<file path="config.mk">
export PLATFORM = ihp-sg13g2
export DESIGN_NAME = ctrl_sequencer
export DESIGN_NICKNAME = d
export VERILOG_FILES = /design/src/rtl/ctrl_sequencer.sv
export SDC_FILE = /design/constraint.sdc
export NUM_CORES = 1
export LEC_CHECK = 0
export BUFFER_PORTS_ARGS = -buffer_cell sg13g2_buf_4
export CAP_MARGIN = 20
export CORE_MARGIN = 17
export CORE_UTILIZATION = 40
export CTS_CLUSTER_SIZE = 6
export DETAILED_ROUTE_END_ITERATION = 8
export PLACE_DENSITY = 0.61
export SYNTH_ARGS = -nofsm -noshare
export SYNTH_HDL_FRONTEND = slang
export SYNTH_SLANG_ARGS = --single-unit
</file>
<file path="constraint.sdc">
create_clock -name clk -period 1.5 [get_ports clk]
set_clock_uncertainty 0.15 [all_clocks]
set_input_delay 0 -clock clk [delete_from_list [all_inputs] [get_ports clk]]
set_output_delay 0 -clock clk [all_outputs]
set_load 0.02 [all_outputs]
</file>
<file path="src/rtl/ctrl_sequencer.sv">
// rtl/ctrl_sequencer.sv - hardwired fetch/decode/execute strobe sequencer for the Datapath
module ctrl_sequencer #(
    parameter logic [4:0] OP_LD    = 5'b00000,
    parameter logic [4:0] OP_LDI   = 5'b00001,
    parameter logic [4:0] OP_ST    = 5'b00010,
    parameter logic [4:0] OP_ADDI  = 5'b01100,
    parameter logic [4:0] OP_ANDI  = 5'b01101,
    parameter logic [4:0] OP_ORI   = 5'b01110,
    parameter logic [4:0] ALU_ADD  = 5'b00011,
    parameter logic [4:0] ALU_AND  = 5'b00101,
    parameter logic [4:0] ALU_OR   = 5'b00110,
    parameter bit         RUN_CONT = 1'b0,
    parameter int         TMO      = 15,
    parameter int         CNT_W    = 16
) (
    input  logic             clk,
    input  logic             clr,
    input  logic             start,
    input  logic             halt,
    input  logic             mem_ready,
    input  logic [4:0]       ir_op,
    output logic             PC_out,
    output logic             MARin,
    output logic             IncPC,
    output logic             Zlowin,
    output logic             Zlo_out,
    output logic             PCin,
    output logic             Read,
    output logic             Write,
    output logic             MDRin,
    output logic             MDR_out,
    output logic             IRin,
    output logic             Gra,
    output logic             Grb,
    output logic             BAout,
    output logic             R_out,
    output logic             Rin,
    output logic             Yin,
    output logic             C_out,
    output logic [4:0]       op_sel,
    output logic             busy,
    output logic             done,
    output logic             err,
    output logic [CNT_W-1:0] instr_cnt
);

    typedef enum logic [3:0] {
        S_IDLE, S_T0, S_T1, S_T2, S_T3, S_T4, S_T5, S_T6, S_T7, S_ERR
    } state_t;

    localparam logic [7:0] TMO_C = 8'(TMO);

    state_t     state;
    logic [7:0] wait_cnt;   // consecutive mem_ready-low cycles in the current memory state
    logic       pc_done;    // PCin already pulsed during this T1 visit
    logic       is_ld, is_st, is_imm, legal;
    logic       in_mem, retire;
    state_t     after_retire;

    // Opcode classification and memory-wait / retire conditions
    always_comb begin
        is_ld        = (ir_op == OP_LD);
        is_st        = (ir_op == OP_ST);
        is_imm       = (ir_op == OP_LDI) || (ir_op == OP_ADDI) ||
                       (ir_op == OP_ANDI) || (ir_op == OP_ORI);
        legal        = is_ld || is_st || is_imm;
        in_mem       = (state == S_T1) || (state == S_T6 && is_ld) || (state == S_T7 && is_st);
        retire       = ((state == S_T5) && is_imm) ||
                       ((state == S_T7) && (is_ld || (is_st && mem_ready)));
        after_retire = (RUN_CONT && !halt) ? S_T0 : S_IDLE;
    end

    // State, wait counter and retired-instruction counter
    always_ff @(posedge clk) begin
        if (clr) begin
            state     <= S_IDLE;
            wait_cnt  <= 8'd0;
            pc_done   <= 1'b0;
            instr_cnt <= '0;
        end else begin
            pc_done  <= (state == S_T1);
            wait_cnt <= (in_mem && !mem_ready) ? wait_cnt + 8'd1 : 8'd0;
            if (retire)
                instr_cnt <= instr_cnt + {{(CNT_W-1){1'b0}}, 1'b1};
            if (in_mem && !mem_ready && wait_cnt == TMO_C) begin
                state <= S_ERR;
            end else begin
                case (state)
                    S_IDLE: if (start) state <= S_T0;
                    S_T0:   state <= S_T1;
                    S_T1:   if (mem_ready) state <= S_T2;
                    S_T2:   state <= S_T3;
                    S_T3:   state <= legal ? S_T4 : S_ERR;
                    S_T4:   state <= S_T5;
                    S_T5:   state <= (is_ld || is_st) ? S_T6 : after_retire;
                    S_T6:   if (is_st || mem_ready) state <= S_T7;
                    S_T7:   if (retire) state <= after_retire;
                    S_ERR:  state <= S_ERR;
                    default: state <= S_IDLE;
                endcase
            end
        end
    end

    // Strobe decode; combinational because ir_op only becomes valid once T3 is entered
    always_comb begin
        {PC_out, MARin, IncPC, Zlowin, Zlo_out, PCin, Read, Write, MDRin} = '0;
        {MDR_out, IRin, Gra, Grb, BAout, R_out, Rin, Yin, C_out}         = '0;
        op_sel = 5'd0;
        case (state)
            S_T0: begin PC_out = 1'b1; MARin = 1'b1; IncPC = 1'b1; Zlowin = 1'b1; end
            S_T1: begin Zlo_out = 1'b1; PCin = !pc_done; Read = 1'b1; MDRin = 1'b1; end
            S_T2: begin MDR_out = 1'b1; IRin = 1'b1; end
            S_T3: begin
                Grb = 1'b1; R_out = 1'b1; Yin = 1'b1;
                BAout = is_ld || is_st || (ir_op == OP_LDI);
            end
            S_T4: begin
                C_out = 1'b1; Zlowin = 1'b1;
                if (ir_op == OP_ANDI)     op_sel = ALU_AND;
                else if (ir_op == OP_ORI) op_sel = ALU_OR;
                else                      op_sel = ALU_ADD;
            end
            S_T5: begin
                Zlo_out = 1'b1;
                if (is_ld || is_st) MARin = 1'b1;
                else begin Gra = 1'b1; Rin = 1'b1; end
            end
            S_T6: begin
                if (is_ld)      begin Read = 1'b1; MDRin = 1'b1; end
                else if (is_st) begin Gra = 1'b1; R_out = 1'b1; MDRin = 1'b1; end
            end
            S_T7: begin
                if (is_ld)      begin MDR_out = 1'b1; Gra = 1'b1; Rin = 1'b1; end
                else if (is_st) Write = 1'b1;
            end
            default: ;
        endcase
        done = retire;
        busy = (state != S_IDLE) && (state != S_ERR);
        err  = (state == S_ERR);
    end

endmodule

</file>
==> results of run 1 <==
[stage by stage]
step	util	cell area, sq um	setup slack [ns]	power (uW)
after detailed placement	0.536	4670	0.0873	1660
after global placement	0.536	4670	0.0951	1660
after global routing	0.565	4920	0.00130	2180
final	0.565	4920	0.118	2080
after CTS	0.557	4850	0.00250	2080
after floorplan	-	3930	0.159	1440
[report_power, final]
part	total, uW	switching, uW	internal [uW]
sequential	1100	17.4	1090
clock	412	187	225
combinational	562	316	246
[cells in the mapped netlist]
library cell,n,area (sq um)
mux2_1,12,218
nand2b_1,4,36.3
and3_1,1,12.7
dfrbpq_1,29,1420
xor2_1,6,87.1
nand4_1,4,43.5
or4_1,5,72.6
tielo,1,7.26
nand2_1,19,138
and2_1,5,45.4
a22oi_1,4,43.4
nor3_2,5,81.6
nor2_2,1,10.9
o21ai_1,17,154
a21oi_1,13,118
buf_2,1,9.07
nor2b_1,18,163
tiehi,1,7.26
nand3b_1,1,12.7
nor3_1,7,63.5
inv_1,8,43.5
nor2_1,41,298
buf_1,14,102
nand3_1,13,118
nor4_2,3,65.3
buf_4,3,43.5
a21o_1,1,12.7
or3_1,2,25.4
xnor2_1,3,43.5
buf_8,1,23.6
nand2b_2,1,14.5
nor4_1,9,98.0
and4_1,2,29.0
or2_1,6,54.4
[registers in the layout (all words and copies together), names as in the netlist]
register and count:
instr_cnt 16, wait_cnt 8, state 4, pc_done 1
[kinds of logic after synthesis]
logic type      Yosys count  synth area share
flops                    29             0.382
xor+xnor                  9            0.0352
other cells               2           0.00391
buf+inv                  27            0.0596
mux                      12            0.0586
simple gates            147             0.372
compound gates           35            0.0883
[cell usage in the layout, fill, tap and decap left out, types with 5 or more instances in the layout]
| master | count |
|---|---|
| inv_1 | 11 |
| buf_4 | 60 |
| and2_1 | 5 |
| nor4_1 | 8 |
| tiehi | 29 |
| a21oi_1 | 12 |
| xor2_1 | 6 |
| nand3_1 | 13 |
| nor3_2 | 5 |
| or4_1 | 5 |
| buf_1 | 25 |
| buf_2 | 5 |
| or2_1 | 6 |
| o21ai_1 | 17 |
| nor2b_1 | 18 |
| mux2_1 | 12 |
| nor2_1 | 40 |
| dfrbpq_1 | 29 |
| nand2_1 | 18 |
| nor3_1 | 7 |
[worst min-delay path, cell delays in order]
cell and delay [ns]:
buf_4 0.07, nand3_1 0.06, a21oi_2 0.08, nor2_1 0.06, nor4_1 0.04
[cell type report]
| class | count | area [sq um] | area share |
|---|---|---|---|
| sequential | 29 | 1420 | 0.289 |
| multi-input combinational | 203 | 2080 | 0.423 |
| timing repair buffer | 83 | 1000 | 0.203 |
| tie | 31 | 225 | 0.0457 |
| clock inverter | 3 | 16.3 | 0.00332 |
| inverter | 8 | 43.5 | 0.00885 |
| clock buffer | 9 | 131 | 0.0266 |
[routing by layer]
metal,global-route usage,wire length (um),vias up
Metal1,-,-,1091
Metal2,0.156,4210,842
Metal3,0.104,3300,20
Metal4,0,56,2
Metal5,0,7,-
[worst min-delay path by stage]
stage	to	from	slack, ns
finish	wait_cnt[4]	ir_op[1]	-0.02
global route	wait_cnt[4]	ir_op[1]	-0.009
CTS	wait_cnt[4]	ir_op[1]	0.005
detailed placement	state[0]	clr	0.006
global placement	state[0]	clr	0.004
floorplan	wait_cnt[4]	mem_ready	-0.09
[timing repair]
action	4_1_cts	5_1_grt
setup buffers	0	3
hold buffers	2	0
endpoints found under the setup margin	1	22
pin swaps	0	1
gates resized for setup	1	8
hold endpoints to repair	5	0
==> flow_metrics.py, run 1 <==
metrics = {
    "run_status": {
        "status": "complete, but fails checks",
        "violations": "hold timing",
    },
    "worst_setup_path": {
        "critPathTopFamily": "buffers and inverters",
        "path_max_fanout": 8,
        "critPathSlowestCell": "dfrbpq_1",
        "cp.required_ns": 1.35,
        "path_depth": 7,
        "worst-r2r-setup-slack_ns": 0.13,
        "critPathLaunchType": "flop",
        "end_kind": "output pin",
        "cp.buffers_inverters": 3,
        "reg2regPathDepth": 7,
        "critPathMaxStageDelay_ns": 0.23,
        "r2r-end": "instr_cnt[11]",
        "timing.rr.start": "state[3]",
        "crit_end": "op_sel[1]",
        "crit_arrival_ns": 1.23,
        "crit_start": "state[0]",
        "crit_chain": "buf_4, nand2b_1, nor2_2, nand2_1, buf_1, a21oi_1, buf_4",
        "cp_common_cell": "buf_4",
        "path_class": "reg2out",
    },
    "cells_and_area": {
        "layout.nets": 375,
        "fillers": 537,
        "layout-drive-gt1-share": 0.216,
        "layout.cells.non_filler": 366,
        "syn_to_final_growth_pct": 32.4,
        "diodes": 0,
    },
    "grt": {
        "grt_pass1_vias": 2026,
        "grt_max_degree": 9,
        "grt.total_usage": 0.0635,
        "grt-ovfl-total": 0,
        "antenna_found_initial": 0,
        "grt_pass1_wl_mm": 12.3,
    },
    "pwr": {
        "ir_drop_mv": 3.65,
        "p_leak_uw": 0.255,
        "cellPowerDensity_nw_per_um2": 423,
    },
    "worst_hold_path": {
        "min_delay_path_depth": 5,
        "hold_path.class": "in2reg",
    },
    "clock_tree": {
        "clockBufferDepth": 2,
        "clock_sinks": 29,
        "h-tree-depth": 3,
        "cts_buffers": 9,
        "cts_root_buf": "buf_4",
        "cts_tree": "built",
        "clk-insertion-delay-late_ns": 0.22,
        "path_clk_slew_ns": 0.04,
    },
    "sta": {
        "worstMarginPinSlew_ns": 0.298,
        "finalSetupViolations": 0,
        "finalCriticalPeriod_ns": 1.38,
        "rsz0062_at_grt": "yes",
        "drv_fanout": 0,
        "period_share": 0.921,
        "clock.fmax_ghz": 0.724,
        "slew_headroom": 0.881,
        "setup-tns-final_ns": 0,
        "report.final.slew_viol_count": 0,
        "report.final.hold_viol_count": 1,
        "fin_hold_ws_ns": -0.0156,
    },
    "yosys": {
        "synth.avg_cell_area_sq_um": 14.2,
        "synth.distinct_cells": 34,
        "ys_seq_area_frac": 0.382,
        "synth_seq_cells": 29,
        "synth_warnings": 1,
        "syn_inst": 261,
        "netlist_area_sq_um": 3720,
    },
    "detailed_routing": {
        "vias": 1955,
        "wl_per_cell_um": 20.7,
        "dr.pass1.iters": 4,
        "routed_wl_mm": 7.57,
        "drtAntennaViolNets": 0,
        "via_per_inst": 5.34,
        "drc": 0,
        "initialDrtViolationCount": 85,
    },
    "die": {
        "core.rowCount": 24,
        "design.core.area_sq_um": 8710,
        "die_h_um": 130,
        "ioPinCount": 52,
        "dieArea_sq_um": 17000,
        "tap-cell-count": 0,
        "die_w_um": 130,
        "initial_core_util": 0.427,
    },
    "place": {
        "routabilityCongestion": 0.486,
        "dp_hpwl_mm": 6.14,
        "portBuffers": 48,
        "dp_cells": 349,
    },
    "run": {
        "cap_violations": 0,
    },
}
Power figures use the tool's default switching activity.
==> inputs of run 2 (changes only) <==
- CORE_MARGIN: 17 -> unset
==> run 2 against run 1 <==
Net effect:
- the run now ends clean
- final area grew 0.59%
- setup slack lost 0.035 ns
- utilization shrank 1.9 points
- non-clock buffer count grew 2
- largest power group unchanged
- highest routed layer is now Metal4
==> flow_metrics.py, run 2 (same netlist as run 1, synthesis figures left out) <==
metrics = {
    "die": {
        "design.core.area_sq_um": 9070,
        "dieArea_sq_um": 17300,
        "die_h_um": 131,
        "core.rowCount": 25,
        "die_w_um": 131,
        "initial_core_util": 0.410,
        "tap-cell-count": 0,
        "ioPinCount": 52,
    },
    "cells_and_area": {
        "largest_reg_flops": 16,
        "syn_to_final_growth_pct": 33.2,
        "diodes": 0,
        "layout_commonest_cell": "buf_4",
        "layout.cells.non_filler": 368,
        "utilization": 0.545,
        "layout.nets": 377,
        "layout-drive-gt1-share": 0.215,
        "regMostFlops": "instr_cnt",
        "final_cell_mix": "buf_4, nor2_1, dfrbpq_1, tiehi, buf_1",
        "reg.largest.list": "instr_cnt x16, wait_cnt x8, state x4",
    },
    "detailed_routing": {
        "dr.pass1.iters": 4,
        "wl_metal3_mm": 3.12,
        "wl_metal2_mm": 4.21,
        "wl_per_cell_um": 20.1,
        "metal4_length_um": 68,
        "drc": 0,
        "routed_wl_mm": 7.40,
        "initialDrtViolationCount": 58,
        "via_per_inst": 5.29,
        "drtAntennaViolNets": 0,
        "vias": 1948,
    },
    "run_status": {
        "status": "finished, final reports clean",
    },
    "worst_setup_path": {
        "path_max_fanout": 8,
        "crit_chain": "nor2_1, and2_2, a22oi_1, buf_8, buf_1, nor3_2, mux2_1",
        "end_kind": "flop",
        "worst-r2r-setup-slack_ns": 0.08,
        "cp.buffers_inverters": 2,
        "reg2regPathDepth": 7,
        "critPathMaxStageDelay_ns": 0.23,
        "critPathTopFamily": "simple AND/OR/NAND/NOR gates",
        "crit_arrival_ns": 1.37,
        "r2r-end": "instr_cnt[6]",
        "cp.required_ns": 1.45,
        "critPathLaunchType": "flop",
        "path_class": "reg2reg",
        "timing.rr.start": "state[0]",
        "critPathSlowestCell": "dfrbpq_1",
        "path_depth": 7,
    },
    "clock_tree": {
        "clk-insertion-delay-late_ns": 0.22,
        "cts_tree": "built",
        "cts_setup_buffers": 0,
        "clockBufferDepth": 2,
        "cts_buffers": 9,
        "path_clk_slew_ns": 0.04,
        "cts_root_buf": "buf_4",
        "clock_sinks": 29,
        "h-tree-depth": 3,
    },
    "pwr": {
        "p_leak_uw": 0.279,
        "total_power_uw": 2080,
        "cellPowerDensity_nw_per_um2": 421,
        "ir_drop_mv": 4.68,
    },
    "run": {
        "cap_violations": 0,
    },
    "sta": {
        "worstMarginPinSlew_ns": 0.339,
        "finalCriticalPeriod_ns": 1.42,
        "report.final.hold_viol_count": 0,
        "report.final.slew_viol_count": 0,
        "finalSetupViolations": 0,
        "fin_hold_ws_ns": 0.0433,
        "period_share": 0.945,
        "slew_headroom": 0.865,
        "clock.fmax_ghz": 0.706,
        "setup-tns-final_ns": 0,
        "drv_fanout": 0,
    },
    "place": {
        "portBuffers": 48,
        "dp_hpwl_mm": 6.08,
        "routabilityCongestion": 0.487,
        "dp_cells": 353,
    },
    "grt": {
        "grt.total_usage": 0.0619,
        "grt_pass1_wl_mm": 12.1,
        "antenna_found_initial": 0,
        "grt-ovfl-total": 0,
        "grt_max_degree": 9,
        "grt_pass1_vias": 2030,
    },
    "worst_hold_path": {
        "whs_endpoint": "state[3]",
        "min_delay_path_depth": 5,
        "hold_path.class": "in2reg",
        "holdCritStartpoint": "ir_op[4]",
    },
}
[run 2: cell types whose count changed in the layout (fill, tap and decap cells not counted)]
cell / change
a21oi_1: +1
a21oi_2: -1
and2_1: -1
and2_2: +1
buf_1: +1
buf_4: -1
buf_8: +1
dlygate4sd3_1: +1
[run 2: worst max path at each step]
stage	start	to
6_report	state[0]	instr_cnt[6]
3_5_place_dp	state[0]	instr_cnt[6]
2_1_floorplan	instr_cnt[4]	instr_cnt[15]
3_3_place_gp	state[0]	instr_cnt[6]
4_1_cts	state[3]	Gra
5_1_grt	state[0]	done
[run 2: timing repair]
action | 4_1_cts | 5_1_grt
endpoints found under the setup margin | 1 | 7
hold endpoints to repair | 10 | 0
hold buffers | 3 | 0
pin swaps | 0 | 1
gates resized for setup | 1 | 9
[run 2: layout make-up]
type                    instances  area (sq um)
clock inverters                 3          16.3
flip-flops and latches         29          1420
fillers                       550          4120
clock buffers                   9           131
inverters                       8          43.5
multi-input cells             203          2080
tie cells                      31           225
repair buffers                 85          1030
[run 2: tightest hold or removal path: cells and delay by family]
family                 cells  cell delay, ns
AOI/OAI and AO/OA          2            0.15
and+or+nand+nor            2            0.11
buffers and inverters      1            0.08
[run 2: power by group]
part           switching (uW)  total (uW)  internal [uW]
combinational             316         566            250
sequential               19.6        1110           1090
clock                     184         409            225
[run 2: routing by layer]
| layer | track usage | part of all wire | vias up |
|---|---|---|---|
| Metal5 | 0 | 0 | - |
| Metal4 | 0.00219 | 0.0092 | 0 |
| Metal3 | 0.100 | 0.42 | 13 |
| Metal2 | 0.152 | 0.57 | 835 |
| Metal1 | - | - | 1100 |
[run 2: per-stage QoR]
| step | cell area, sq um | worst slack, ns |
|---|---|---|
| floorplan | 3930 | 0.159 |
| global placement | 4720 | 0.120 |
| detailed placement | 4720 | 0.0850 |
| CTS | 4920 | 0.0315 |
| global route | 4950 | -0.00306 |
| finish | 4950 | 0.0831 |
==> inputs of run 3 (changes only) <==
- ABC_AREA: unset -> 1
- PLACE_DENSITY: 0.61 -> 0.63
==> run 3 against run 2 <==
Net effect:
- maximum frequency down 4.9%
- clock-buffer cell count unchanged
- clock power barely moved
- largest power group unchanged
- routed wire length shrank 14%
- final area is 9.4% lower
- die area down 12%
- critical path depth grew 4
- register-to-register slack got worse by 0.07 ns
- combinational power is 15% higher
- utilization rose by 6.9 points
- sequential power is essentially flat
- first-iteration DRC count increased by 57%
==> flow_metrics.py, run 3 <==
metrics = {
    "die": {
        "dieArea_sq_um": 15200,
        "tap-cell-count": 0,
        "die_w_um": 123,
        "initial_core_util": 0.427,
        "design.core.area_sq_um": 7300,
        "core.rowCount": 22,
        "die_h_um": 123,
        "ioPinCount": 52,
    },
    "place": {
        "dp_cells": 321,
        "portBuffers": 48,
        "dp_hpwl_mm": 4.99,
        "routabilityCongestion": 0.532,
        "dpl_cell_area_sq_um": 4090,
    },
    "cells_and_area": {
        "final_cell_mix": "buf_4, inv_1, buf_1",
        "fillers": 443,
        "syn_to_final_growth_pct": 43.7,
        "layout_commonest_cell": "buf_4",
        "final_area_sq_um": 4490,
        "reg.largest.list": "instr_cnt x16, wait_cnt x8, state x4",
        "regMostFlops": "instr_cnt",
        "layout.cells.non_filler": 356,
        "utilization": 0.614,
        "regArea_sq_um": 1430,
        "multiInputGateArea_sq_um": 1500,
        "layout-drive-gt1-share": 0.258,
        "largest_reg_flops": 16,
        "diodes": 0,
        "layout.nets": 365,
    },
    "worst_setup_path": {
        "end_kind": "flop",
        "path_class": "reg2reg",
        "path_max_fanout": 7,
        "worst-r2r-setup-slack_ns": 0.01,
        "critPathLaunchType": "flop",
        "r2r-end": "state[0]",
        "timing.rr.start": "state[0]",
        "cp.required_ns": 1.45,
        "reg2regPathDepth": 11,
        "crit_arrival_ns": 1.44,
    },
    "sta": {
        "finalCriticalPeriod_ns": 1.49,
        "slew_headroom": 0.914,
        "period_share": 0.993,
        "report.final.hold_viol_count": 0,
        "rsz0062_at_grt": "yes",
        "clock.fmax_ghz": 0.671,
        "report.final.slew_viol_count": 0,
        "finalSetupViolations": 0,
        "drv_fanout": 0,
        "worstMarginPinSlew_ns": 0.217,
    },
    "clock_tree": {
        "clock_sinks": 29,
        "path_clk_slew_ns": 0.04,
        "cts_tree": "built",
        "clk-insertion-delay-late_ns": 0.22,
        "cts_root_buf": "buf_4",
        "clockBufferDepth": 2,
        "h-tree-depth": 3,
        "cts_buffers": 9,
    },
    "yosys": {
        "synth.avg_cell_area_sq_um": 13.2,
        "synth_top_area_cell": "dfrbpq_1",
        "syn_inst": 236,
        "ys_top_cells_by_count": "inv_1, nor2_1, nand2_1",
        "synth_top_area_frac": 0.455,
        "netlist_area_sq_um": 3120,
        "synth_area_leaders": "dfrbpq_1, nor2_1, nor3_1, nand2_1, inv_1",
        "synth_warnings": 1,
        "ys.flop_type": "dfrbpq_1",
        "ys_seq_area_frac": 0.455,
        "synth.distinct_cells": 26,
        "synth_seq_cells": 29,
    },
    "pwr": {
        "ir_drop_mv": 5.74,
        "cellPowerDensity_nw_per_um2": 490,
        "p_leak_uw": 0.195,
        "total_power_uw": 2200,
    },
    "detailed_routing": {
        "wl_per_cell_um": 17.9,
        "vias": 1748,
        "wl_metal2_mm": 3.35,
        "wl_metal3_mm": 2.99,
        "metal4_length_um": 49,
        "dr.pass1.iters": 4,
        "drtAntennaViolNets": 0,
        "routed_wl_mm": 6.38,
        "via_per_inst": 4.91,
        "drc": 0,
        "initialDrtViolationCount": 91,
    },
    "run": {
        "cap_violations": 0,
    },
    "grt": {
        "grt.total_usage": 0.0582,
        "grt_pass1_vias": 1712,
        "grt_pass1_wl_mm": 9.89,
        "antenna_found_initial": 0,
        "grt-ovfl-total": 0,
        "grt_max_degree": 9,
    },
    "run_status": {
        "status": "finished, final reports clean",
    },
    "worst_hold_path": {
        "hold_path.class": "in2reg",
        "holdCritStartpoint": "ir_op[1]",
        "min_delay_path_depth": 6,
        "whs_endpoint": "state[1]",
    },
}
-- run 3: changes by cell type after synthesis, sizes merged, moves of 4 or more --
cell / previous run / this run
buf: 19 / 6
o21ai: 17 / 8
nor3: 12 / 30
a22oi: 4 / 0
nand2: 19 / 39
inv: 8 / 35
xor2: 6 / 0
nor4: 12 / 2
or4: 5 / 0
mux2: 12 / 0
or2: 6 / 0
nor2b: 18 / 12
-- run 3: worst max-delay path, cell delays in order (launching register included) --
cell	delay, ns
dfrbpq_2	0.20
nor2_2	0.09
nand3_1	0.15
nor2_2	0.09
o21ai_1	0.07
nand2_2	0.08
buf_1	0.09
nor2_2	0.04
nor3_2	0.20
nand2_1	0.11
nor2_2	0.07
nor3_2	0.04
-- run 3: cell type report --
cell class / count / share of cell area
multi-input combinational: 164 / 0.334
timing repair buffer: 85 / 0.222
sequential: 29 / 0.318
tie: 31 / 0.0502
clock buffer: 9 / 0.0291
clock inverter: 3 / 0.00364
inverter: 35 / 0.0433
-- run 3: worst max-delay path by stage --
| stage | from | to | slack (ns) | depth (start not counted) |
|---|---|---|---|---|
| after floorplan | state[1] | state[0] | 0.08 | 10 |
| after global placement | state[0] | instr_cnt[15] | 0.06 | 10 |
| after detailed placement | state[0] | instr_cnt[15] | 0.02 | 10 |
| after CTS | state[0] | instr_cnt[15] | 0.003 | 10 |
| after global routing | state[0] | instr_cnt[15] | -0.11 | 10 |
| final | state[0] | state[0] | 0.01 | 11 |
-- run 3: per-stage QoR --
stage	hold WS (ns)	TNS [ns]	worst slack [ns]
after CTS	0.0853	0	0.00347
after global placement	0.0958	0	0.0579
after floorplan	-0.0913	0	0.0757
after global routing	0.119	-1.16	-0.113
final	0.105	0	0.0101
after detailed placement	0.0913	0	0.0197
-- run 3: per-layer routing --
layer / GRT usage / vias up / share of wire
Metal4: 0 / 0 / 0.0077
Metal1: - / 977 / -
Metal5: 0 / - / 0
Metal3: 0.100 / 10 / 0.47
Metal2: 0.137 / 761 / 0.52
-- run 3: what timing repair did --
item / 4_1_cts / 5_1_grt
gates resized for setup: 0 / 15
endpoints found under the hold margin: 18 / 0
setup buffers: 0 / 20
hold buffers: 3 / 0
endpoints found under the setup margin: 0 / 28
-- run 3: kinds of logic (layout without fill, tap and decap cells) --
| logic type | count (synthesis) | after routing | share of synthesized area |
|---|---|---|---|
| buf+inv | 41 | 132 | 0.0756 |
| xor+xnor | 1 | 1 | 0.00465 |
| simple gates | 144 | 144 | 0.403 |
| compound gates | 19 | 19 | 0.0570 |
| other cells | 2 | 31 | 0.00465 |
| flops | 29 | 29 | 0.455 |
-- run 3: where the power goes --
part	switching, uW	internal (uW)	total, uW
clock network	186	225	410
logic	368	284	652
registers	26.8	1110	1140
total	581	1620	2200
